### src/rtl/vote_round_controller_pkg.sv
// Shared types and constants for the vote round controller.
// Holds the FSM state encoding and the requester count.
package vote_round_controller_pkg;

  typedef enum logic {
    STATE_COLLECT = 1'b0,
    STATE_RESULT  = 1'b1
  } state_e;

  localparam int NREQ = 3;

  // Pointer value that follows a one-hot grant.
  function automatic logic [1:0] ptr_after(
    input logic [NREQ-1:0] grant,
    input logic [1:0]      ptr
  );
    logic [1:0] r;
    r = ptr;
    unique case (1'b1)
      grant[0]: r = 2'd1;
      grant[1]: r = 2'd2;
      grant[2]: r = 2'd0;
      default:  r = ptr;
    endcase
    return r;
  endfunction

endpackage

### src/rtl/vote_round_controller_if.sv
// Vote requester and result handshake bundle.
// master drives votes and out_rdy; slave is the controller.
interface vote_round_controller_if #(
  parameter int NBITS = 8
);
  logic             req0_val;
  logic             req0_rdy;
  logic [NBITS-1:0] req0_msg;
  logic             req1_val;
  logic             req1_rdy;
  logic [NBITS-1:0] req1_msg;
  logic             req2_val;
  logic             req2_rdy;
  logic [NBITS-1:0] req2_msg;
  logic             out_val;
  logic             out_rdy;
  logic [NBITS-1:0] out_msg;
  logic             out_agree;
  logic             out_timeout;

  modport master (
    output req0_val, req0_msg,
    output req1_val, req1_msg,
    output req2_val, req2_msg,
    output out_rdy,
    input  req0_rdy, req1_rdy, req2_rdy,
    input  out_val, out_msg, out_agree, out_timeout
  );

  modport slave (
    input  req0_val, req0_msg,
    input  req1_val, req1_msg,
    input  req2_val, req2_msg,
    input  out_rdy,
    output req0_rdy, req1_rdy, req2_rdy,
    output out_val, out_msg, out_agree, out_timeout
  );
endinterface

### src/rtl/vote_round_controller_rr_arb.sv
// Three-way round-robin arbiter.
// One-hot grant to the first eligible requester from ptr_i.
module vote_round_controller_rr_arb
  import vote_round_controller_pkg::*;
(
  input  logic [NREQ-1:0] elig_i,
  input  logic [1:0]      ptr_i,
  output logic [NREQ-1:0] grant_o
);

  // Priority scan rotated to start at the pointer.
  always_comb begin
    grant_o = '0;
    unique case (ptr_i)
      2'd1: begin
        if (elig_i[1])      grant_o = 3'b010;
        else if (elig_i[2]) grant_o = 3'b100;
        else if (elig_i[0]) grant_o = 3'b001;
      end
      2'd2: begin
        if (elig_i[2])      grant_o = 3'b100;
        else if (elig_i[0]) grant_o = 3'b001;
        else if (elig_i[1]) grant_o = 3'b010;
      end
      default: begin
        if (elig_i[0])      grant_o = 3'b001;
        else if (elig_i[1]) grant_o = 3'b010;
        else if (elig_i[2]) grant_o = 3'b100;
      end
    endcase
  end

endmodule

### src/rtl/vote_round_controller.sv
// Collects three redundant votes and emits their bitwise 2-of-3 majority.
// Option: VOTE_ROUND_CONTROLLER_DISAGREE_COUNT_EN adds disagree_count.
module vote_round_controller
  import vote_round_controller_pkg::*;
#(
  parameter int NBITS   = 8,
  parameter int TIMEOUT = 16
) (
  input  logic clk,
  input  logic rst,
  vote_round_controller_if.slave vif
`ifdef VOTE_ROUND_CONTROLLER_DISAGREE_COUNT_EN
  ,
  output logic [7:0] disagree_count
`endif
);

  localparam int CW = (TIMEOUT > 1) ? $clog2(TIMEOUT) : 1;

  state_e           state_q;
  logic [NREQ-1:0]  vld_q;
  logic [NBITS-1:0] slot_q [NREQ];
  logic [1:0]       ptr_q;
  logic [CW-1:0]    cnt_q;
  logic             oval_q;
  logic [NBITS-1:0] omsg_q;
  logic             oagree_q;
  logic             oto_q;

  logic [NREQ-1:0]  val;
  logic [NREQ-1:0]  elig;
  logic [NREQ-1:0]  grant;
  logic [NBITS-1:0] msg [NREQ];
  logic [NREQ-1:0]  vld_d;
  logic [NBITS-1:0] slot_d [NREQ];
  logic [NBITS-1:0] maj_d;
  logic             agree_d;
  logic             full_d;
  logic             expire;

  assign val    = {vif.req2_val, vif.req1_val, vif.req0_val};
  assign msg[0] = vif.req0_msg;
  assign msg[1] = vif.req1_msg;
  assign msg[2] = vif.req2_msg;

  // Only empty slots compete, and never outside COLLECT or in reset.
  assign elig = val & ~vld_q
              & {NREQ{(state_q == STATE_COLLECT) && !rst}};

  vote_round_controller_rr_arb u_arb (
    .elig_i  (elig),
    .ptr_i   (ptr_q),
    .grant_o (grant)
  );

  assign vif.req0_rdy = grant[0];
  assign vif.req1_rdy = grant[1];
  assign vif.req2_rdy = grant[2];

  // Slot contents as they will be after this cycle's capture.
  always_comb begin
    vld_d  = vld_q;
    slot_d = slot_q;
    for (int i = 0; i < NREQ; i++) begin
      if (grant[i]) begin
        vld_d[i]  = 1'b1;
        slot_d[i] = msg[i];
      end
    end
    maj_d = (slot_d[0] & slot_d[1])
          | (slot_d[2] & (slot_d[0] | slot_d[1]));
    full_d  = &vld_d;
    agree_d = full_d && (slot_d[0] == slot_d[1])
                     && (slot_d[1] == slot_d[2]);
    expire  = (TIMEOUT != 0) && (|vld_q)
           && (cnt_q == CW'(TIMEOUT - 1));
  end

  // Round FSM: capture votes, close on full or expiry, hold result.
  always_ff @(posedge clk) begin
    if (rst) begin
      state_q  <= STATE_COLLECT;
      vld_q    <= '0;
      slot_q   <= '{default: '0};
      ptr_q    <= 2'd0;
      cnt_q    <= '0;
      oval_q   <= 1'b0;
      omsg_q   <= '0;
      oagree_q <= 1'b0;
      oto_q    <= 1'b0;
    end else begin
      unique case (state_q)
        STATE_COLLECT: begin
          vld_q  <= vld_d;
          slot_q <= slot_d;
          ptr_q  <= ptr_after(grant, ptr_q);
          if ((|grant) && !(|vld_q))
            cnt_q <= '0;
          else if (|vld_q)
            cnt_q <= cnt_q + CW'(1);
          if (full_d || expire) begin
            state_q  <= STATE_RESULT;
            oval_q   <= 1'b1;
            omsg_q   <= maj_d;
            oagree_q <= agree_d;
            oto_q    <= !full_d;
          end
        end
        STATE_RESULT: begin
          if (vif.out_rdy) begin
            state_q <= STATE_COLLECT;
            vld_q   <= '0;
            slot_q  <= '{default: '0};
            cnt_q   <= '0;
            oval_q  <= 1'b0;
          end
        end
        default: state_q <= STATE_COLLECT;
      endcase
    end
  end

  assign vif.out_val     = oval_q;
  assign vif.out_msg     = omsg_q;
  assign vif.out_agree   = oagree_q;
  assign vif.out_timeout = oto_q;

`ifdef VOTE_ROUND_CONTROLLER_DISAGREE_COUNT_EN
  logic [7:0] dis_q;

  // Saturating count of delivered results that were not unanimous.
  always_ff @(posedge clk) begin
    if (rst)
      dis_q <= '0;
    else if (oval_q && vif.out_rdy && !oagree_q && dis_q != 8'hFF)
      dis_q <= dis_q + 8'd1;
  end

  assign disagree_count = dis_q;
`endif

endmodule

### src/flat_wrapper.sv
// flat-port wrapper written by rule: the top's interface ports become plain ports
module vote_round_controller_flat import vote_round_controller_pkg::*;
#(
  parameter int NBITS   = 8,
  parameter int TIMEOUT = 16
)
  (clk, rst, vif_req0_val, vif_req0_msg, vif_req1_val, vif_req1_msg, vif_req2_val, vif_req2_msg, vif_out_rdy, vif_req0_rdy, vif_req1_rdy, vif_req2_rdy, vif_out_val, vif_out_msg, vif_out_agree, vif_out_timeout);
  vote_round_controller_if #(.NBITS(NBITS)) vif_i ();
  input  logic clk;
  input  logic rst;
  input wire logic [$bits(vif_i.req0_val)-1:0] vif_req0_val;
  input wire logic [$bits(vif_i.req0_msg)-1:0] vif_req0_msg;
  input wire logic [$bits(vif_i.req1_val)-1:0] vif_req1_val;
  input wire logic [$bits(vif_i.req1_msg)-1:0] vif_req1_msg;
  input wire logic [$bits(vif_i.req2_val)-1:0] vif_req2_val;
  input wire logic [$bits(vif_i.req2_msg)-1:0] vif_req2_msg;
  input wire logic [$bits(vif_i.out_rdy)-1:0] vif_out_rdy;
  output wire logic [$bits(vif_i.req0_rdy)-1:0] vif_req0_rdy;
  output wire logic [$bits(vif_i.req1_rdy)-1:0] vif_req1_rdy;
  output wire logic [$bits(vif_i.req2_rdy)-1:0] vif_req2_rdy;
  output wire logic [$bits(vif_i.out_val)-1:0] vif_out_val;
  output wire logic [$bits(vif_i.out_msg)-1:0] vif_out_msg;
  output wire logic [$bits(vif_i.out_agree)-1:0] vif_out_agree;
  output wire logic [$bits(vif_i.out_timeout)-1:0] vif_out_timeout;
  assign vif_i.req0_val = vif_req0_val;
  assign vif_i.req0_msg = vif_req0_msg;
  assign vif_i.req1_val = vif_req1_val;
  assign vif_i.req1_msg = vif_req1_msg;
  assign vif_i.req2_val = vif_req2_val;
  assign vif_i.req2_msg = vif_req2_msg;
  assign vif_i.out_rdy = vif_out_rdy;
  assign vif_req0_rdy = vif_i.req0_rdy;
  assign vif_req1_rdy = vif_i.req1_rdy;
  assign vif_req2_rdy = vif_i.req2_rdy;
  assign vif_out_val = vif_i.out_val;
  assign vif_out_msg = vif_i.out_msg;
  assign vif_out_agree = vif_i.out_agree;
  assign vif_out_timeout = vif_i.out_timeout;
  vote_round_controller #(.NBITS(NBITS), .TIMEOUT(TIMEOUT)) u_core (.clk(clk), .rst(rst), .vif(vif_i));
endmodule
### config.mk
export PLATFORM = asap7
export DESIGN_NAME = vote_round_controller_flat
export DESIGN_NICKNAME = d
export VERILOG_FILES = /design/src/rtl/vote_round_controller_pkg.sv /design/src/rtl/vote_round_controller_if.sv /design/src/rtl/vote_round_controller_rr_arb.sv /design/src/rtl/vote_round_controller.sv /design/src/flat_wrapper.sv
export SDC_FILE = /design/constraint.sdc
export NUM_CORES = 1
export LEC_CHECK = 0
export BUFFER_PORTS_ARGS = -buffer_cell BUFx2_ASAP7_75t_R
export CORE_MARGIN = 1
export CORE_UTILIZATION = 62
export CORNER = TC
export CTS_CLUSTER_SIZE = 12
export DETAILED_ROUTE_END_ITERATION = 10
export HOLD_SLACK_MARGIN = 10.0
export PLACE_DENSITY = 0.87
export SYNTH_ARGS = -nofsm -noshare
export SYNTH_HDL_FRONTEND = slang
export SYNTH_SLANG_ARGS = --single-unit
export TNS_END_PERCENT = 5
### constraint.sdc
# times in ps, capacitances in fF
create_clock -name clk -period 720 [get_ports clk]
set_clock_uncertainty 15 [all_clocks]
set_input_delay 144 -clock clk [delete_from_list [all_inputs] [get_ports clk]]
set_output_delay 144 -clock clk [all_outputs]
set_load 1 [all_outputs]
### asap7_excerpts/config.mk
# From asap7/config.mk (excerpt)
# A value set with ?= is a default, which the design's own settings replace.
export DONT_USE_CELLS          = *x1p*_ASAP7* *xp*_ASAP7*
export DONT_USE_CELLS          += SDF* ICG*
export PLACE_DENSITY ?= 0.60
export MIN_ROUTING_LAYER       ?= M2
export MIN_CLK_ROUTING_LAYER   ?= M4
export MAX_ROUTING_LAYER       ?= M7
### asap7_excerpts/tech.lef
# From asap7/lef/asap7_tech_1x_201209.lef (excerpt)
LAYER M2
  TYPE ROUTING ;
  DIRECTION HORIZONTAL ;
  WIDTH 0.018 ;
  PITCH 0.045 0.036 ;
END M2
LAYER M3
  TYPE ROUTING ;
  DIRECTION VERTICAL ;
  PITCH 0.036 ;
  WIDTH 0.018 ;
END M3
LAYER M4
  TYPE ROUTING ;
  DIRECTION HORIZONTAL ;
  PITCH 0.048 ;
  WIDTH 0.024 ;
END M4
LAYER M5
  TYPE ROUTING ;
  DIRECTION VERTICAL ;
  PITCH 0.048 ;
  WIDTH 0.024 ;
END M5
LAYER M6
  TYPE ROUTING ;
  DIRECTION HORIZONTAL ;
  PITCH 0.064 ;
  WIDTH 0.032 ;
END M6
LAYER M7
  TYPE ROUTING ;
  DIRECTION VERTICAL ;
  PITCH 0.064 ;
  WIDTH 0.032 ;
  TYPE ROUTING ;
  DIRECTION VERTICAL ;
END M7
# From asap7/lef/asap7sc7p5t_28_R_1x_220121a.lef (excerpt)
SITE asap7sc7p5t
  CLASS CORE ;
  SIZE 0.054 BY 0.270 ;
END asap7sc7p5t
### asap7_excerpts/setRC.tcl
# From asap7/setRC.tcl (excerpt)
# kohm/um and fF/um, for estimates until the routed wires are extracted.
set_layer_rc -layer M2 -resistance 4.62311E-02 -capacitance 1.84542E-01
set_layer_rc -layer M3 -resistance 3.63251E-02 -capacitance 1.53955E-01
set_layer_rc -layer M4 -resistance 2.03083E-02 -capacitance 1.89434E-01
set_layer_rc -layer M5 -resistance 1.93005E-02 -capacitance 1.71593E-01
set_layer_rc -layer M6 -resistance 1.18619E-02 -capacitance 1.76146E-01
set_layer_rc -layer M7 -resistance 1.25311E-02 -capacitance 1.47030E-01
set_wire_rc -signal -resistance 3.23151E-02 -capacitance 1.73323E-01
set_wire_rc -clock -resistance 5.13971E-02 -capacitance 1.44549E-01
### asap7_excerpts/cells.lib
/* Parts of the Liberty data used for synthesis and timing (excerpt, values as in the source).
   Cells: for some kinds of gate, the type with the most instances after synthesis of run 1. It also
   covers part of the worst setup path after synthesis of run 1. Some of that path's arcs have their
   delay table, in full. Of an arc's conditions, only those that set its delay on the path are kept.
   Further tables are examples, with their first few index points only. All files have the units and
   conditions of the first. Other cells, attributes and tables are omitted. */
/* asap7/lib/NLDM/asap7sc7p5t_AO_RVT_TT_nldm_211120.lib.gz */
library (asap7sc7p5t_AO_RVT_TT_nldm_211120) {
  delay_model : table_lookup;
  capacitive_load_unit (1,ff);
  leakage_power_unit : "1pW";
  time_unit : "1ps";
  voltage_unit : "1V";
  nom_temperature : 25;
  nom_voltage : 0.7;
  operating_conditions (PVT_0P7V_25C) {
    process : 1;
    temperature : 25;
    voltage : 0.7;
  }
  lu_table_template (delay_template_7x7_x1) {
    variable_1 : input_net_transition;
    variable_2 : total_output_net_capacitance;
  }
  power_lut_template (power_template_7x7_x1) {
    variable_1 : input_transition_time;
    variable_2 : total_output_net_capacitance;
  }
  cell (AO21x1_ASAP7_75t_R) {
    area : 0.08748;
    leakage_power () {
      value : 121.333;
    }
    pin (Y) {
      direction : output;
      function : "(A1 * A2) + (B)";
      internal_power () {
        related_pin : "B";
        when : "(!A1 * !A2)";
        rise_power (power_template_7x7_x1) {
          index_1 ("5, 10");
          index_2 ("0.72, 1.44");
          values ( \
            "0.101072, 0.105126", \
            "0.096912, 0.100737" \
          );
        }
      }
    }
    pin (A1) {
      direction : input;
      capacitance : 0.556025;
      rise_capacitance : 0.556025;
      fall_capacitance : 0.547479;
    }
    pin (A2) {
      direction : input;
      capacitance : 0.57002;
      rise_capacitance : 0.57002;
      fall_capacitance : 0.56961;
    }
    pin (B) {
      direction : input;
      capacitance : 0.570737;
      rise_capacitance : 0.56451;
      fall_capacitance : 0.570737;
    }
  }
  cell (AO221x2_ASAP7_75t_R) {
    area : 0.16038;
    pin (Y) {
      direction : output;
      function : "(A1 * A2) + (B1 * B2) + (C)";
      timing () {
        related_pin : "C";
        timing_sense : positive_unate;
        timing_type : combinational;
        when : "(A1 * !A2 * B1 * !B2)";
        cell_fall (delay_template_7x7_x1) {
          index_1 ("5, 10, 20, 40, 80, 160, 320");
          index_2 ("1.44, 2.88, 5.76, 11.52, 23.04, 46.08, 92.16");
          values ( \
            "35.9169, 40.0922, 46.7276, 57.7817, 77.5435, 115.364, 190.348", \
            "37.1842, 41.3602, 47.9695, 59.029, 78.79, 116.643, 191.596", \
            "39.6526, 43.8206, 50.47, 61.5362, 81.2976, 119.134, 194.113", \
            "44.5759, 48.7228, 55.3513, 66.3547, 86.1175, 123.959, 198.919", \
            "53.119, 57.4415, 64.2103, 75.4269, 95.2374, 133.112, 208.085", \
            "65.5423, 70.1064, 77.1802, 88.6279, 108.667, 146.837, 221.76", \
            "82.8297, 87.8469, 95.4042, 107.206, 127.672, 165.797, 240.987" \
          );
        }
      }
    }
    pin (A1) {
      direction : input;
      capacitance : 0.47135;
      rise_capacitance : 0.464397;
      fall_capacitance : 0.47135;
    }
    pin (A2) {
      direction : input;
      capacitance : 0.437134;
      rise_capacitance : 0.435145;
      fall_capacitance : 0.437134;
    }
    pin (B1) {
      direction : input;
      capacitance : 0.517559;
      rise_capacitance : 0.51737;
      fall_capacitance : 0.517559;
    }
    pin (B2) {
      direction : input;
      capacitance : 0.484716;
      rise_capacitance : 0.484716;
      fall_capacitance : 0.479205;
    }
    pin (C) {
      direction : input;
      capacitance : 0.481283;
      rise_capacitance : 0.474707;
      fall_capacitance : 0.481283;
    }
  }
}
/* asap7/lib/NLDM/asap7sc7p5t_INVBUF_RVT_TT_nldm_220122.lib.gz */
library (asap7sc7p5t_INVBUF_RVT_TT_nldm_211120) {
  cell (INVx1_ASAP7_75t_R) {
    area : 0.04374;
    leakage_power () {
      value : 51.1588;
    }
    pin (Y) {
      direction : output;
      function : "!A";
    }
    pin (A) {
      direction : input;
      capacitance : 0.619928;
      rise_capacitance : 0.619928;
      fall_capacitance : 0.619647;
    }
  }
}
/* asap7/lib/NLDM/asap7sc7p5t_SEQ_RVT_TT_nldm_220123.lib */
library (asap7sc7p5t_SEQ_RVT_TT_nldm_220123) {
  power_lut_template (passive_power_template_7x1) {
    variable_1 : input_transition_time;
  }
  cell (DFFHQNx1_ASAP7_75t_R) {
    area : 0.2916;
    leakage_power () {
      value : 229.737;
    }
    pin (QN) {
      direction : output;
      function : "IQN";
    }
    pin (CLK) {
      direction : input;
      capacitance : 0.474736;
      rise_capacitance : 0.474467;
      fall_capacitance : 0.474736;
      internal_power () {
        when : "(!D * !QN)";
        fall_power (passive_power_template_7x1) {
          index_1 ("5, 10, 20");
          values ( \
            "0.573837, 0.570405, 0.564506" \
          );
        }
      }
    }
    pin (D) {
      direction : input;
      capacitance : 0.558822;
      rise_capacitance : 0.558822;
      fall_capacitance : 0.555706;
    }
    ff (IQN,IQNN) {
      clocked_on : "CLK";
      next_state : "!D";
    }
  }
}
/* asap7/lib/NLDM/asap7sc7p5t_SIMPLE_RVT_TT_nldm_211120.lib.gz */
library (asap7sc7p5t_SIMPLE_RVT_TT_nldm_211120) {
  lu_table_template (delay_template_7x7_x1) {
    variable_1 : input_net_transition;
    variable_2 : total_output_net_capacitance;
  }
  cell (AND2x4_ASAP7_75t_R) {
    area : 0.1458;
    pin (Y) {
      direction : output;
      function : "(A * B)";
      timing () {
        related_pin : "B";
        timing_sense : positive_unate;
        timing_type : combinational;
        cell_rise (delay_template_7x7_x1) {
          index_1 ("5, 10, 20, 40, 80, 160, 320");
          index_2 ("2.88, 5.76, 11.52, 23.04, 46.08, 92.16, 184.32");
          values ( \
            "18.6756, 22.2682, 28.5449, 40.2857, 63.2685, 109.031, 200.424", \
            "20.1789, 23.7591, 30.0405, 41.7883, 64.7817, 110.548, 201.936", \
            "23.3771, 26.9482, 33.2286, 44.9868, 67.9941, 113.772, 205.17", \
            "28.2726, 31.9331, 38.3142, 50.109, 73.11, 118.879, 210.289", \
            "34.775, 38.4717, 44.768, 56.6828, 79.77, 125.643, 216.998", \
            "43.2358, 47.1337, 53.5716, 65.3114, 88.4222, 134.665, 225.958", \
            "53.4335, 57.8262, 64.5998, 76.3532, 99.2799, 145.099, 236.736" \
          );
        }
      }
    }
    pin (A) {
      direction : input;
      capacitance : 1.02282;
      rise_capacitance : 1.02282;
      fall_capacitance : 1.00014;
    }
    pin (B) {
      direction : input;
      capacitance : 0.986417;
      rise_capacitance : 0.98545;
      fall_capacitance : 0.986417;
    }
  }
  cell (NAND2x1_ASAP7_75t_R) {
    area : 0.08748;
    leakage_power () {
      value : 91.2355;
    }
    pin (Y) {
      direction : output;
      function : "(!A) + (!B)";
    }
    pin (A) {
      direction : input;
      capacitance : 0.990183;
      rise_capacitance : 0.990183;
      fall_capacitance : 0.953971;
    }
    pin (B) {
      direction : input;
      capacitance : 0.990331;
      rise_capacitance : 0.988843;
      fall_capacitance : 0.990331;
    }
  }
  cell (OR3x1_ASAP7_75t_R) {
    area : 0.08748;
    pin (Y) {
      direction : output;
      function : "(A) + (B) + (C)";
      timing () {
        related_pin : "C";
        timing_sense : positive_unate;
        timing_type : combinational;
        cell_fall (delay_template_7x7_x1) {
          index_1 ("5, 10, 20, 40, 80, 160, 320");
          index_2 ("0.72, 1.44, 2.88, 5.76, 11.52, 23.04, 46.08");
          values ( \
            "27.9606, 31.5357, 37.4773, 47.77, 66.8839, 104.335, 178.991", \
            "29.074, 32.6708, 38.621, 48.8835, 68.0187, 105.477, 180.134", \
            "31.1625, 34.7543, 40.6799, 50.9759, 70.111, 107.56, 182.219", \
            "34.8504, 38.4776, 44.4442, 54.7112, 73.8859, 111.315, 185.969", \
            "40.131, 43.9123, 50.0861, 60.5315, 79.814, 117.305, 191.944", \
            "47.9471, 51.9898, 58.5046, 69.3361, 88.8213, 126.511, 201.259", \
            "60.1479, 64.6324, 71.6151, 82.9485, 102.859, 140.383, 215.225" \
          );
        }
      }
    }
    pin (A) {
      direction : input;
      capacitance : 0.591509;
      rise_capacitance : 0.591509;
      fall_capacitance : 0.589412;
    }
    pin (B) {
      direction : input;
      capacitance : 0.553062;
      rise_capacitance : 0.541743;
      fall_capacitance : 0.553062;
    }
    pin (C) {
      direction : input;
      capacitance : 0.553348;
      rise_capacitance : 0.540973;
      fall_capacitance : 0.553348;
    }
  }
}
-- Word-level counts from Yosys, hierarchy flattened
Index checks and enable logic that the tools add are counted.
- memories kept: 0
- output and inout port bits: 14
- memory bits (read-only): 0
- input bits: 30
- bits in writable memories: 0
- register bits: 45
- word-level logic and storage cells: 76
- bits in latches: 0
- multiplexer cells: 31
- reductions and logical operators: 17
- divide/modulo/power cells: 0
- shifts and indexed selects: 0
- multipliers: 0
- equality and inequality tests: 8
- bitwise gates (word level): 8
- add/sub/neg operators: 1
- order comparisons: 0
- operator list (operator ; count):
    $pmux 24 s2 ; 1
    $mux 24 ; 1
    $mux 8 ; 3
    $mux 3 ; 7
    $and 8x8->8 ; 2
    $eq 8x8->1 ; 2
    $or 8x8->8 ; 2
    $mux 4 ; 3
    $pmux 3 s2 ; 2
    $mux 1 ; 8
    $pmux 4 s2 ; 1
    $reduce_and 2->1 ; 4
    $and 3x3->3 ; 2
    $pmux 2 s3 ; 1
    $reduce_or 3->1 ; 2
    $logic_and 1x1->1 ; 5
    $add 4x1->4 const B ; 1
    $eq 4x4->1 const B ; 1
    $mux 2 ; 2
    $ne 2x2->1 const B ; 2
    $pmux 1 s2 ; 2
    $logic_not 1->1 ; 3
    $ne 3x3->1 const B ; 1
    $not 3->3 ; 1
    6 further kinds ; 6

-- Longest topological paths before layout
Gate-level depths: netlist of run 1.
- word-level depth: 12
- depth in mapped cells: 10
- gate-level depth less buffers: 9

-- Cells and area by module
From an unflattened synthesis of run 1, not the netlist that was laid out.
- cell total of the unflattened synthesis: 298
- area total of the unflattened synthesis: 39.935 µm²
- modules (own cells, without submodules) (module ; cells an instance ; area an instance (µm²) ; times used ; seq. area each (µm²)):
    vote_round_controller ; 286 ; 38.797 ; 1 ; 13.122
    vote_round_controller_rr_arb ; 12 ; 1.137 ; 1 ; 0.000

-- Least setup slack after synthesis of run 1
OpenSTA, ideal clock, no wires.
- path type: input to register
- start: input vif_req0_val
- end: register u_core.oagree_q, in the netlist u_core.vif.out_agree
- path slack: 273.6 ps
- buffers on the path: 0
- library setup time: 19.7 ps
- data required time: 685.3 ps
- cell stages on the path: 8
- arrival time: 411.7 ps
- cell sequence: NAND2x1 -> OR3x1 -> AO221x2 -> AO32x2 -> OAI21x1 -> AND2x4 -> AND5x2 -> AO31x2
- word-level cells in the longest chain between the ends: 10
- elaborated cells between the ends (all ways): 22
- those cells by class: eq/ne (2); mux (13); bitwise (2); reduce/logical (5)
- ends and longest elaborated chain (element ; RTL line ; text):
    start, declared ; flat_wrapper.sv:11 ; input wire logic [$bits(vif_i.req0_val)-1:0] vif_req0_val;
    $and 3x3->3 * ; vote_round_controller.sv:47 ; assign elig = val & ~vld_q
    $and 3x3->3 * ; vote_round_controller.sv:48 ; & {NREQ{(state_q == STATE_COLLECT) && !rst}};
    $mux 1 ; vote_round_controller_rr_arb.sv:18 ; else if (elig_i[0]) grant_o = 3'b001;
    $mux 3 ; vote_round_controller_rr_arb.sv:17 ; else if (elig_i[2]) grant_o = 3'b100;
    $mux 3 ; vote_round_controller_rr_arb.sv:16 ; if (elig_i[1]) grant_o = 3'b010;
    $pmux 3 s2 * ; vote_round_controller_rr_arb.sv:14 ; unique case (ptr_i)
    $mux 8 or $mux 1 (tied branches) ; vote_round_controller.sv:65 ; if (grant[i]) begin
    $eq 8x8->1 or $reduce_and 3->1 (tied branches) ; vote_round_controller.sv:73, vote_round_controller.sv:72 ;
    $logic_and 1x1->1 or $logic_or 1x1->1 (tied branches) ; vote_round_controller.sv:73, vote_round_controller.sv:101 ;
    $logic_and 1x1->1 or $reduce_and 2->1 (tied branches) ; -- ;
    end signal, assigned ; vote_round_controller.sv:105 ; oagree_q <= agree_d;
    end, declared ; vote_round_controller.sv:27 ; logic oagree_q;
Every way passes the cells marked *; elsewhere a longest branch is shown, timed or not.
A chain may end at the register's enable or synchronous reset.

-- Final worst setup path of run 1
- start: input rst
- end: output vif_req0_rdy
- word-level cells in the longest chain between the ends: 7
- elaborated cells between the ends (all ways): 11
- those cells by class: mux (8); bitwise (1); reduce/logical (2)
- ends and longest elaborated chain (element ; RTL line ; text):
    start, declared ; flat_wrapper.sv:10 ; input logic rst;
    $logic_not 1->1 * ; vote_round_controller.sv:48 ;
    $logic_and 1x1->1 * ; vote_round_controller.sv:48 ;
    $and 3x3->3 * ; vote_round_controller.sv:48 ;
    $mux 1 ; vote_round_controller_rr_arb.sv:18 ;
    $mux 3 ; vote_round_controller_rr_arb.sv:17 ;
    $mux 3 ; vote_round_controller_rr_arb.sv:16 ;
    $pmux 3 s2 * ; vote_round_controller_rr_arb.sv:14 ;
    end, declared ; flat_wrapper.sv:18 ; output wire logic [$bits(vif_i.req0_rdy)-1:0] vif_req0_rdy;
Marks and branches as above.

-- The excerpt's cells in the synthesized netlist of run 1
- instances and area (cell ; count ; total area (µm²)):
    DFFHQNx1 ; 45 ; 13.122
    INVx1 ; 34 ; 1.487
    AO21x1 ; 25 ; 2.187
    NAND2x1 ; 18 ; 1.575
    OR3x1 ; 10 ; 0.875
    AO221x2 ; 2 ; 0.321
    AND2x4 ; 1 ; 0.146
    types not in the excerpt (34) ; 166 ; 19.814
    total ; 301 ; 39.526

-- Cell delays on the worst setup path before layout of run 1
OpenSTA, ideal clock, no wires.
- path type: input to register
- arrival at the input port: 144.0 ps
- arc by arc (cell ; arc ; transitions ; input slew (ps) ; fanout ; load (fF) ; arc delay (ps) ; arrival at the output (ps)):
    NAND2x1 ; B to Y ; rise to fall ; 0.0 ; 2 ; 1.10 ; 6.0 ; 150.0
    OR3x1 ; C to Y ; fall to fall ; 10.7 ; 5 ; 2.91 ; 38.9 ; 188.9
    AO221x2 ; C to Y ; fall to fall ; 26.3 ; 7 ; 5.31 ; 51.0 ; 239.9
    AO32x2 ; A3 to Y ; fall to fall ; 27.7 ; 3 ; 2.78 ; 46.9 ; 286.8
    OAI21x1 ; A1 to Y ; fall to rise ; 19.4 ; 8 ; 7.43 ; 41.1 ; 328.0
    AND2x4 ; B to Y ; rise to rise ; 70.6 ; 2 ; 1.56 ; 31.6 ; 359.5
    AND5x2 ; A to Y ; rise to rise ; 10.8 ; 1 ; 1.02 ; 31.3 ; 390.8
    AO31x2 ; A3 to Y ; rise to rise ; 15.0 ; 1 ; 0.56 ; 20.9 ; 411.7
- arrival time: 411.7 ps
- data required time: 685.3 ps
- path slack: 273.6 ps

==> results.txt, run 1 <==
----------------------------------------------------
[Outcome]
  Run status ... finished, final reports clean

[Power and ir drop]
  Share of power burned in registers ... 47.3%
  Overall power after layout ... 190.9 uW
  Worst VDD drop ... 0.001183 V
  Static Leak ... 36.67 nW
  Proportion of total power due to net switching ... 33.77%
  Net Switching ... 64.47 uW
  Internal power ... 126.4 uW
  Fraction of power consumed by the clock network ... 18.6%
  Share of total power in combinational logic ... 34.1%
  PD cells ... 4403 mW/mm^2

[Global route]
  Total congestion overflow ... 0
  Vias in the first global route ... 2648
  Wire length of the first global-routing pass ... 1191 um
  All-Layer GR Usage ... 9.253%
  Largest net degree at the start of global routing ... 25

[Finish]
  Fin cells ... 394
  Total area of multi-input combinational cells ... 23.15 sq um
  Area taken by flip-flops and latches ... 13.12 sq um
  Ratio of cells with drive above 1 in the final layout ... 33.63%
  Final-layout fill cell count ... 334
  Layout net count ... 365
  Area growth, synth to finish ... 9.702%
  Diodes inserted ... 0

[Floorplanning]
  Placement Rows ... 29
  Floorplan die area ... 99.68 sq um
  DIE WIDTH ... 9.984 um
  Boundary pin count ... 44
  Placeable core area ... 62.15 sq um
  Overall die height ... 9.984 um
  Initial core utilization ... 63.59%

[Yosys]
  Netlist Area Pre-Place ... 39.53 sq um
  Register area share after synthesis ... 33.20%
  Most common library cells after synthesis ... 45 x DFFHQNx1_ASAP7_75t_R, 34 x INVx1_ASAP7_75t_R, 25 x AO21x1_ASAP7_75t_R
  Prevailing post-synth register cell ... DFFHQNx1_ASAP7_75t_R
  Average cell area after synthesis ... 0.1313 sq um
  YS warnings ... 1
  Synth unique cells ... 41
  Syn nets ... 331
  Cells after synthesis ... 301
  Post-synth top area cell ... DFFHQNx1_ASAP7_75t_R
  Most common cell in the synthesized netlist ... DFFHQNx1_ASAP7_75t_R
  Portion of synthesized cell area occupied by the leading cell type ... 33.20%
  Top cells by area, synth ... DFFHQNx1_ASAP7_75t_R 33%, OAI22x1_ASAP7_75t_R 6.3%, AO21x1_ASAP7_75t_R 5.5%
  FF+latch count, synth ... 45
  Share of flip-flops with an asynchronous set or reset ... 0%

[Hold path]
  WHS Path Cells ... 1
  Worst hold path class ... flip-flop to flip-flop
  Hold EP ... u_core.slot_q[21]
  Worst min-delay path startpoint ... u_core.slot_q[21]

[Worst setup path]
  Worst reg-to-reg path cell count ... 8
  Worst r2r dst ... u_core.vif.out_agree
  Worst setup slack for register-to-register paths ... 245 ps
  Worst endpoint data arrival time ... 439 ps
  Element type at the critical path end ... output port
  Sort of element at the start of the critical path ... input pin
  Endpoint required time on the critical path ... 561 ps
  CP Max Fanout ... 24
  Beginning of the worst register-to-register path ... u_core.state_q
  Start-to-end type of the worst setup path ... input pin to output port

[Clock network]
  Hold-fix buffer count after cts ... 0
  Insertion delay to the later sink of the worst-skew pair ... 56 ps
  Number of instances resized during post-cts repair ... 0
  CTS sink count ... 45
  CTS max path bufs ... 2
  CTS tree ... done
  Num CTS Buffers ... 5
  Number of H-tree levels ... 2
  Register clock-pin slew on the reported worst setup and hold paths ... 43 ps
  CTS root buf ... BUFx2_ASAP7_75t_R
  Setup Buffers After CTS ... 0

[Timing]
  Unrepaired setup endpoints after global routing ... no
  Minimum clock period ... 598.0 ps
  Final clock period utilization by the worst path ... 83.06%
  Max frequency ... 1.672 GHz
  Max-slew violation count ... 0
  Slew at the pin closest to its max-slew limit ... 229.3 ps
  Min setup slack post-route ... 122.0 ps
  Final Hold Violating Endpoints ... 0
  Worst slew margin ... 28.34%
  Accumulated negative setup slack ... 0 ps
  Final setup violating endpoints ... 0

[Flow run]
  Number of maximum-capacitance constraint violations ... 0

[Placement]
  Worst slack at placement ... 130.4 ps
  Number of placed instances with taps included ... 386
  HPWL after DPL ... 576.9 um
  Placer's final routability congestion estimate ... 0.5358
  Port bufs ... 43

[Routing]
  Overall via count from detail_route ... 2928
  Routed via count divided by cell count ... 7.431
  First DRT Iteration DRCs ... 75
  DRC violations left ... 0
  Count of TritonRoute iterations in the first routing pass ... 4
  Routed wire length ... 746 um
  Remaining antenna violation count after routing ... 0
  Drt wl/cell ... 1.893 um

----------------------------------------------------
-- cells in the final DEF, fill, tap and decap left out, types with 2 or more instances in the layout --
| cell type | instances |
|---|---|
| NAND2x1_ASAP7_75t_R | 18 |
| AND4x1_ASAP7_75t_R | 12 |
| OA21x2_ASAP7_75t_R | 7 |
| AND5x1_ASAP7_75t_R | 2 |
| AND2x2_ASAP7_75t_R | 15 |
| BUFx2_ASAP7_75t_R | 49 |
| OAI21x1_ASAP7_75t_R | 9 |
| DFFHQNx1_ASAP7_75t_R | 45 |
| OAI22x1_ASAP7_75t_R | 17 |
| NOR2x1_ASAP7_75t_R | 11 |
| MAJx2_ASAP7_75t_R | 8 |
| OR4x1_ASAP7_75t_R | 2 |
| AO32x1_ASAP7_75t_R | 9 |
| AO22x1_ASAP7_75t_R | 4 |
| OR3x1_ASAP7_75t_R | 10 |
| INVx1_ASAP7_75t_R | 34 |
| AO221x2_ASAP7_75t_R | 2 |
| OR2x2_ASAP7_75t_R | 3 |
| XNOR2x2_ASAP7_75t_R | 9 |
| AND3x1_ASAP7_75t_R | 4 |
| OA211x2_ASAP7_75t_R | 8 |
| INVx3_ASAP7_75t_R | 3 |
| AOI21x1_ASAP7_75t_R | 14 |
| AO21x1_ASAP7_75t_R | 25 |
-- kinds of logic after synthesis --
group	after synthesis	synth area share [%]
flip-flops	45	33.20
buffers and inverters	52	8.226
AND/OR/NAND/NOR	83	20.62
AO/OA/AOI/OAI	102	30.76
XOR/XNOR	11	4.537
adder cells (fa/ha/maj)	8	2.656
-- registers in the layout, summed over array words and instances (netlist names) --
name and cells:
u_core.vif.out_val 1, u_core.cnt_q 4, u_core.vif.out_msg 8, u_core.vif.out_timeout 1, u_core.state_q 1, u_core.slot_q 24, u_core.ptr_q 2, u_core.vif.out_agree 1
u_core.vld_q 3
-- critical path: stages --
cell	delay, ps
BUFx2_ASAP7_75t_R	35
INVx1_ASAP7_75t_R	83
AND4x1_ASAP7_75t_R	62
AO221x2_ASAP7_75t_R	53
NAND2x2_ASAP7_75t_R	25
BUFx2_ASAP7_75t_R	27
-- power by group through the flow --
stage | clock [mW] | sequential, mW | combinational, mW
floorplan | 0 | 0.0912 | 0.0601
global placement | 0 | 0.0936 | 0.0641
detailed placement | 0 | 0.0937 | 0.0647
CTS | 0.0356 | 0.0903 | 0.0648
global route | 0.0376 | 0.0907 | 0.0677
finish | 0.0354 | 0.0903 | 0.0652
-- per-layer routing --
metal / vias to the layer above / routed length (um) / GRT usage [%]
M3: 224 / 357 / 18.45
M1: 1139 / - / -
M4: 26 / 104 / 3.122
M5: 0 / 25 / 2.614
M2: 1539 / 259 / 20.74
M6: 0 / 0 / 0
M7: - / 0 / 0
-- per-stage QoR --
stage	util [%]	hold slack (ps)	area, sq um
after global routing	69.76	36.72	43.36
after CTS	69.76	35.58	43.36
final	69.76	35.24	43.36
after global placement	68.75	35.99	42.73
after detailed placement	68.75	36.74	42.73
after floorplan	-	34.87	39.53
-- area by class of cell --
cell class / instances / area share, %
Clock buffer: 7 / 1.278
Clock inverter: 1 / 0.1681
Tap cell: 58 / 3.900
Multi-Input combinational cell: 204 / 53.40
Sequential cell: 45 / 30.26
Timing Repair Buffer: 43 / 7.229
Inverter: 36 / 3.766
-- how the worst max path moves through the flow --
stage	start	endpoint	slack, ps
2_1_floorplan	vif_req0_val	u_core.vif.out_agree	274
3_3_place_gp	rst	vif_req0_rdy	138
3_5_place_dp	rst	u_core.vif.out_agree	130
4_1_cts	rst	vif_req0_rdy	131
5_1_grt	rst	vif_req0_rdy	117
6_report	rst	vif_req0_rdy	122
Power figures use the tool's default switching activity.
==> inputs of run 2 (changes only) <==
--- a/config.mk
+++ b/config.mk
@@ -5,14 +5,15 @@
 export SDC_FILE = /design/constraint.sdc
 export NUM_CORES = 1
 export LEC_CHECK = 0
+export ABC_AREA = 1
 export BUFFER_PORTS_ARGS = -buffer_cell BUFx2_ASAP7_75t_R
 export CORE_MARGIN = 1
-export CORE_UTILIZATION = 62
+export CORE_UTILIZATION = 59
 export CORNER = TC
 export CTS_CLUSTER_SIZE = 12
 export DETAILED_ROUTE_END_ITERATION = 10
 export HOLD_SLACK_MARGIN = 10.0
-export PLACE_DENSITY = 0.87
+export PLACE_DENSITY = 0.83
 export SYNTH_ARGS = -nofsm -noshare
 export SYNTH_HDL_FRONTEND = slang
 export SYNTH_SLANG_ARGS = --single-unit
==> constraint.sdc (replaced) <==
# times in ps, capacitances in fF
create_clock -name clk -period 560 [get_ports clk]
set_clock_uncertainty 15 [all_clocks]
set_input_delay 112 -clock clk [delete_from_list [all_inputs] [get_ports clk]]
set_output_delay 112 -clock clk [all_outputs]
set_load 1 [all_outputs]
==> run 2 against run 1 <==
Power rose by 69%. Highest routed layer unchanged. Die area up 13%. Critical path depth increased by 1. Clock power up 73%. Largest power group is now combinational cells. Count of clock-buffer cells in the layout is 1 higher. Sequential power is 37% higher.
==> results.txt, run 2 <==
----------------------------------------------------
[Timing]
  Max-slew violation count ... 0
  Slew at the pin closest to its max-slew limit ... 145.8 ps
  Final setup violating endpoints ... 0
  Accumulated negative setup slack ... 0 ps
  Max frequency ... 1.883 GHz
  Worst slew margin ... 54.42%
  Minimum clock period ... 531.0 ps
  Unrepaired setup endpoints after global routing ... no
  Final clock period utilization by the worst path ... 94.82%
  Final Hold Violating Endpoints ... 0

[Clock network]
  CTS tree ... done
  Register clock-pin slew on the reported worst setup and hold paths ... 42 ps
  Insertion delay to the later sink of the worst-skew pair ... 56 ps
  CTS root buf ... BUFx2_ASAP7_75t_R
  Number of instances resized during post-cts repair ... 0
  CTS sink count ... 45
  Setup Buffers After CTS ... 0
  Number of H-tree levels ... 2
  Num CTS Buffers ... 5
  Hold-fix buffer count after cts ... 0
  CTS max path bufs ... 2

[Worst setup path]
  Critical-path cell with the highest stage delay ... DFFHQNx1_ASAP7_75t_R
  Chain of cells forming the critical path ... INVx3, NOR2x2, NAND2x1, AOI21x1, NAND2x2, INVx2, BUFx2
  Sort of element at the start of the critical path ... flip-flop
  Stage delay of the slowest cell on the critical path ... 102 ps
  CP Max Fanout ... 17
  Endpoint required time on the critical path ... 433 ps
  Worst setup slack for register-to-register paths ... 81 ps
  Element type at the critical path end ... output port
  Worst endpoint data arrival time ... 404 ps
  Start-to-end type of the worst setup path ... flip-flop to output port

[Yosys]
  Xor-xnor portion of the synthesized cell area ... 3.668%
  Synth unique cells ... 29
  Register area share after synthesis ... 30.01%
  Average cell area after synthesis ... 0.1185 sq um
  FF+latch count, synth ... 45
  Dominant combinational cell family by area after synthesis ... compound AO/OA/AOI/OAI gates
  Complex-gate fraction of the synthesized area ... 27.81%
  Simple logic cell fraction of the synthesized area ... 26.48%
  Cells after synthesis ... 369
  Post-synth top area cell ... DFFHQNx1_ASAP7_75t_R
  Netlist Area Pre-Place ... 43.73 sq um
  Top cells by area, synth ... DFFHQNx1_ASAP7_75t_R 30%, NAND2x1_ASAP7_75t_R 12%, AOI21x1_ASAP7_75t_R 6.7%
  Prevailing post-synth register cell ... DFFHQNx1_ASAP7_75t_R
  YS warnings ... 1
  Share of flip-flops with an asynchronous set or reset ... 0%
  Syn nets ... 399
  Portion of synthesized cell area occupied by the leading cell type ... 30.01%
  Adder-cell area share of the yosys netlist ... 2.401%
  Most common library cells after synthesis ... 60 x INVx1_ASAP7_75t_R, 59 x NAND2x1_ASAP7_75t_R, 45 x DFFHQNx1_ASAP7_75t_R
  Most common cell in the synthesized netlist ... INVx1_ASAP7_75t_R

[Finish]
  Total area of multi-input combinational cells ... 26.39 sq um
  Area taken by flip-flops and latches ... 13.12 sq um
  Register with the most flip-flops ... u_core.slot_q
  Final instance area ... 49.05 sq um
  Diodes inserted ... 0
  Final-layout fill cell count ... 405
  Share of the core filled with cells in the final layout ... 68.68%
  Layout net count ... 443
  Fin cells ... 476
  Number of flip-flops in the largest register ... 24
  Most common cell after layout, fill and taps aside ... INVx1_ASAP7_75t_R
  Area growth, synth to finish ... 12.17%
  Ratio of cells with drive above 1 in the final layout ... 27.29%
  Leading cell types in the layout, fill and taps excluded ... 60 x INVx1_ASAP7_75t_R, 59 x NAND2x1_ASAP7_75t_R, 50 x BUFx2_ASAP7_75t_R

[Power and ir drop]
  PD cells ... 6560 mW/mm^2
  Worst VDD drop ... 0.001919 V
  Overall power after layout ... 321.8 uW
  Static Leak ... 41.60 nW

[Global route]
  Largest net degree at the start of global routing ... 23
  Wire length of the first global-routing pass ... 1337 um
  Vias in the first global route ... 3001
  All-Layer GR Usage ... 9.195%
  Total congestion overflow ... 0

[Floorplanning]
  Boundary pin count ... 44
  DIE WIDTH ... 10.61 um
  Floorplan die area ... 112.5 sq um
  Initial core utilization ... 61.23%
  Placement Rows ... 31
  Overall die height ... 10.61 um
  Placeable core area ... 71.41 sq um

[Placement]
  Number of placed instances with taps included ... 468
  Post-place instance area ... 48.10 sq um
  Port bufs ... 43
  HPWL after DPL ... 645.2 um
  Placer's final routability congestion estimate ... 0.5428

[Routing]
  Drt wl/cell ... 1.693 um
  Remaining antenna violation count after routing ... 0
  Count of TritonRoute iterations in the first routing pass ... 3
  Routed wire length ... 806 um
  First DRT Iteration DRCs ... 50
  DRC violations left ... 0
  Overall via count from detail_route ... 3168
  Routed via count divided by cell count ... 6.655

[Outcome]
  Run status ... finished, final reports clean

[Flow run]
  Number of maximum-capacitance constraint violations ... 0

[Hold path]
  Worst hold path class ... flip-flop to flip-flop

----------------------------------------------------
==> run 2: path summary, 6_finish.rpt <==
path | start | end | depth (start not counted)
max reg2reg | u_core.state_q | u_core.vif.out_agree | 13
max | u_core.state_q | vif_req2_rdy | 7
min | u_core.slot_q[23] | u_core.slot_q[23] | 1
min reg2reg | u_core.slot_q[23] | u_core.slot_q[23] | 1
==> run 2: cell families after synthesis <==
| group | Yosys count |
|---|---|
| and+or+nand+nor | 122 |
| AOI/OAI and AO/OA | 106 |
| buffers and inverters | 78 |
| DFF | 45 |
| xor gates and xnor gates | 10 |
| adders and majority gates | 8 |
==> run 2: layout make-up <==
class | instances | share of cell area [%]
Timing Repair Buffer | 51 | 7.937
Tap cell | 62 | 3.686
Multi-Input combinational cell | 246 | 53.81
Clock buffer | 8 | 1.932
Sequential cell | 45 | 26.75
Inverter | 64 | 5.886
==> run 2: layer usage <==
metal  wire, um  global-route usage, %
M2          311                  21.50
M6            0                      0
M7            0                      0
M4           81                  2.104
M5           29                  2.794
M3          384                  18.28
==> run 2: worst max-delay path: cells and delay by family (launching register included) <==
| kind | cells | cell delay (ps) |
|---|---|---|
| simple gates | 3 | 111 |
| flops | 1 | 102 |
| buf+inv | 3 | 80 |
| compound gates | 1 | 47 |
==> run 2: power by group <==
group	switching (mW)	total, mW	leakage, nW	internal, mW
clock	0.0311	0.0614	1.19	0.0302
sequential	0.0103	0.124	10.0	0.114
combinational	0.0779	0.136	30.4	0.0580
==> run 2: through the flow <==
stage | hold slack (ps) | setup slack, ps
CTS | 37.14 | 34.59
global route | 40.77 | 15.01
floorplan | 36.25 | 121.8
global placement | 37.50 | 64.67
detailed placement | 37.72 | 60.09
finish | 37.37 | 28.98
==> inputs of run 3 (changes only) <==
--- a/config.mk
+++ b/config.mk
@@ -7,13 +7,15 @@
 export LEC_CHECK = 0
 export ABC_AREA = 1
 export BUFFER_PORTS_ARGS = -buffer_cell BUFx2_ASAP7_75t_R
+export CELL_PAD_IN_SITES_DETAIL_PLACEMENT = 1
+export CELL_PAD_IN_SITES_GLOBAL_PLACEMENT = 1
 export CORE_MARGIN = 1
-export CORE_UTILIZATION = 59
+export CORE_UTILIZATION = 46
 export CORNER = TC
 export CTS_CLUSTER_SIZE = 12
 export DETAILED_ROUTE_END_ITERATION = 10
 export HOLD_SLACK_MARGIN = 10.0
-export PLACE_DENSITY = 0.83
+export PLACE_DENSITY_LB_ADDON = 0.1
 export SYNTH_ARGS = -nofsm -noshare
 export SYNTH_HDL_FRONTEND = slang
 export SYNTH_SLANG_ARGS = --single-unit
==> run 3 against run 2 <==
Maximum frequency down 0.61%. Power down 4.7%. Register-to-register slack worse by 5 ps. Final area down 0.65%. Worst hold slack worse by 1.0 ps. Combinational power about the same. Critical path depth unchanged. Sequential power about the same. Sequential share of layout area up 0.18 points. Largest power group unchanged.
==> results.txt, run 3 (synthesized netlist as in run 2, its figures left out) <==
----------------------------------------------------
[Outcome]
  Run status ... finished, final reports clean

[Finish]
  Most common cell after layout, fill and taps aside ... INVx1_ASAP7_75t_R
  Ratio of cells with drive above 1 in the final layout ... 26.94%
  Leading cell types in the layout, fill and taps excluded ... 60 x INVx1_ASAP7_75t_R, 59 x NAND2x1_ASAP7_75t_R, 49 x BUFx2_ASAP7_75t_R
  Register with the most flip-flops ... u_core.slot_q
  Area growth, synth to finish ... 11.44%
  Diodes inserted ... 0
  Number of flip-flops in the largest register ... 24
  Layout net count ... 441
  Share of the core filled with cells in the final layout ... 53.05%
  Final instance area ... 48.73 sq um

[Placement]
  HPWL after DPL ... 729.8 um
  Port bufs ... 43
  Placer's final routability congestion estimate ... 0.5261
  Post-place instance area ... 48.10 sq um

[Worst setup path]
  Beginning of the worst register-to-register path ... u_core.state_q
  Worst endpoint data arrival time ... 407 ps
  CP Max Fanout ... 17
  Element type at the critical path end ... output port
  Worst reg-to-reg path cell count ... 13
  Worst r2r dst ... u_core.vif.out_agree
  Worst setup slack for register-to-register paths ... 76 ps
  Start-to-end type of the worst setup path ... flip-flop to output port
  Endpoint required time on the critical path ... 433 ps
  Sort of element at the start of the critical path ... flip-flop

[Global route]
  Vias in the first global route ... 3141
  Total congestion overflow ... 0
  All-Layer GR Usage ... 8.485%
  Wire length of the first global-routing pass ... 1504 um
  Largest net degree at the start of global routing ... 23

[Floorplanning]
  DIE WIDTH ... 11.75 um
  Floorplan die area ... 138.0 sq um
  Overall die height ... 11.75 um
  Placeable core area ... 91.85 sq um
  Initial core utilization ... 47.60%
  Boundary pin count ... 44
  Placement Rows ... 35

[Hold path]
  Worst min-delay path startpoint ... u_core.slot_q[23]
  WHS Path Cells ... 1
  Hold EP ... u_core.slot_q[23]
  Worst hold path class ... flip-flop to flip-flop

[Clock network]
  CTS tree ... done
  Num CTS Buffers ... 5
  Number of H-tree levels ... 2
  Hold-fix buffer count after cts ... 0
  Register clock-pin slew on the reported worst setup and hold paths ... 45 ps
  Insertion delay to the later sink of the worst-skew pair ... 57 ps
  CTS sink count ... 45
  CTS max path bufs ... 2
  Number of instances resized during post-cts repair ... 0
  Setup Buffers After CTS ... 0
  CTS root buf ... BUFx2_ASAP7_75t_R

[Timing]
  Final clock period utilization by the worst path ... 95.41%
  Worst hold margin ... 36.33 ps
  Accumulated negative setup slack ... 0 ps
  Worst slew margin ... 53.87%
  Unrepaired setup endpoints after global routing ... no
  Max-slew violation count ... 0
  Max frequency ... 1.872 GHz
  Minimum clock period ... 534.3 ps
  Final Hold Violating Endpoints ... 0
  Slew at the pin closest to its max-slew limit ... 147.6 ps
  Final setup violating endpoints ... 0

[Power and ir drop]
  Internal power ... 185.9 uW
  PD cells ... 6293 mW/mm^2
  Static Leak ... 40.59 nW
  Net Switching ... 120.7 uW
  Worst VDD drop ... 0.001589 V
  Share of power burned in registers ... 40.6%
  Share of total power in combinational logic ... 44.1%
  Proportion of total power due to net switching ... 39.35%
  Fraction of power consumed by the clock network ... 15.2%

[Routing]
  Routed via count divided by cell count ... 6.554
  Detailed-routed wire length on M4 ... 54 um
  DRC violations left ... 0
  Overall via count from detail_route ... 3159
  Count of TritonRoute iterations in the first routing pass ... 2
  First DRT Iteration DRCs ... 46
  M2 Routed Length ... 382 um
  Routed wire length on M3 ... 452 um
  Remaining antenna violation count after routing ... 0
  Routed wire length ... 917 um
  Max layer used ... M5
  Drt wl/cell ... 1.902 um

[Flow run]
  Number of maximum-capacitance constraint violations ... 0

----------------------------------------------------
[run 3: cell types whose count changed in the layout (fill, tap and decap cells not counted), sizes merged]
cell,before,now
BUF,59,56
INV,64,65
[run 3: routing by layer]
metal | up-vias | global-route usage [%]
M7 | - | 0
M6 | 0 | 0
M5 | 0 | 1.906
M4 | 30 | 1.929
M3 | 112 | 17.50
M2 | 1731 | 19.75
M1 | 1286 | -
[run 3: layout make-up]
| cell class | count | area [sq um] |
|---|---|---|
| inverters | 64 | 2.887 |
| multi-input cells | 246 | 26.39 |
| fillers | 690 | 43.13 |
| clock inverters | 1 | 0.07290 |
| clock buffers | 7 | 0.5540 |
| flip-flops and latches | 45 | 13.12 |
| repair buffers | 49 | 3.660 |
| well taps | 70 | 2.041 |
[run 3: power by group through the flow]
stage          Combinational (mW)  Clock (mW)  Sequential [mW]
2_1_floorplan               0.119           0            0.127
3_3_place_gp                0.134           0            0.129
3_5_place_dp                0.136           0            0.129
4_1_cts                     0.136      0.0475            0.125
5_1_grt                     0.143      0.0497            0.125
6_report                    0.135      0.0468            0.125
[run 3: how the worst max path moves through the flow]
| stage | from | to | slack (ps) |
|---|---|---|---|
| after floorplan | rst | u_core.vif.out_agree | 122 |
| after global placement | rst | u_core.cnt_q[2] | 59 |
| after detailed placement | rst | u_core.cnt_q[2] | 55 |
| after CTS | u_core.state_q | vif_req2_rdy | 27 |
| after global routing | u_core.state_q | vif_req2_rdy | 10 |
| final | u_core.state_q | vif_req2_rdy | 26 |
[run 3: stage by stage]
step / cells / total power [mW] / setup slack, ps
after floorplan: 369 / 0.2461 / 121.8
final: 482 / 0.3066 / 25.71
after detailed placement: 474 / 0.2647 / 54.82
after global routing: 482 / 0.3181 / 10.39
after global placement: 474 / 0.2631 / 58.60
after CTS: 482 / 0.3080 / 27.43
[run 3: worst max-delay path: stages (launching register included)]
cell,delay (ps)
DFFHQNx1_ASAP7_75t_R,101
INVx3_ASAP7_75t_R,28
NOR2x2_ASAP7_75t_R,34
NAND2x1_ASAP7_75t_R,23
AOI21x1_ASAP7_75t_R,49
NAND2x2_ASAP7_75t_R,53
INVx2_ASAP7_75t_R,28
BUFx2_ASAP7_75t_R,25
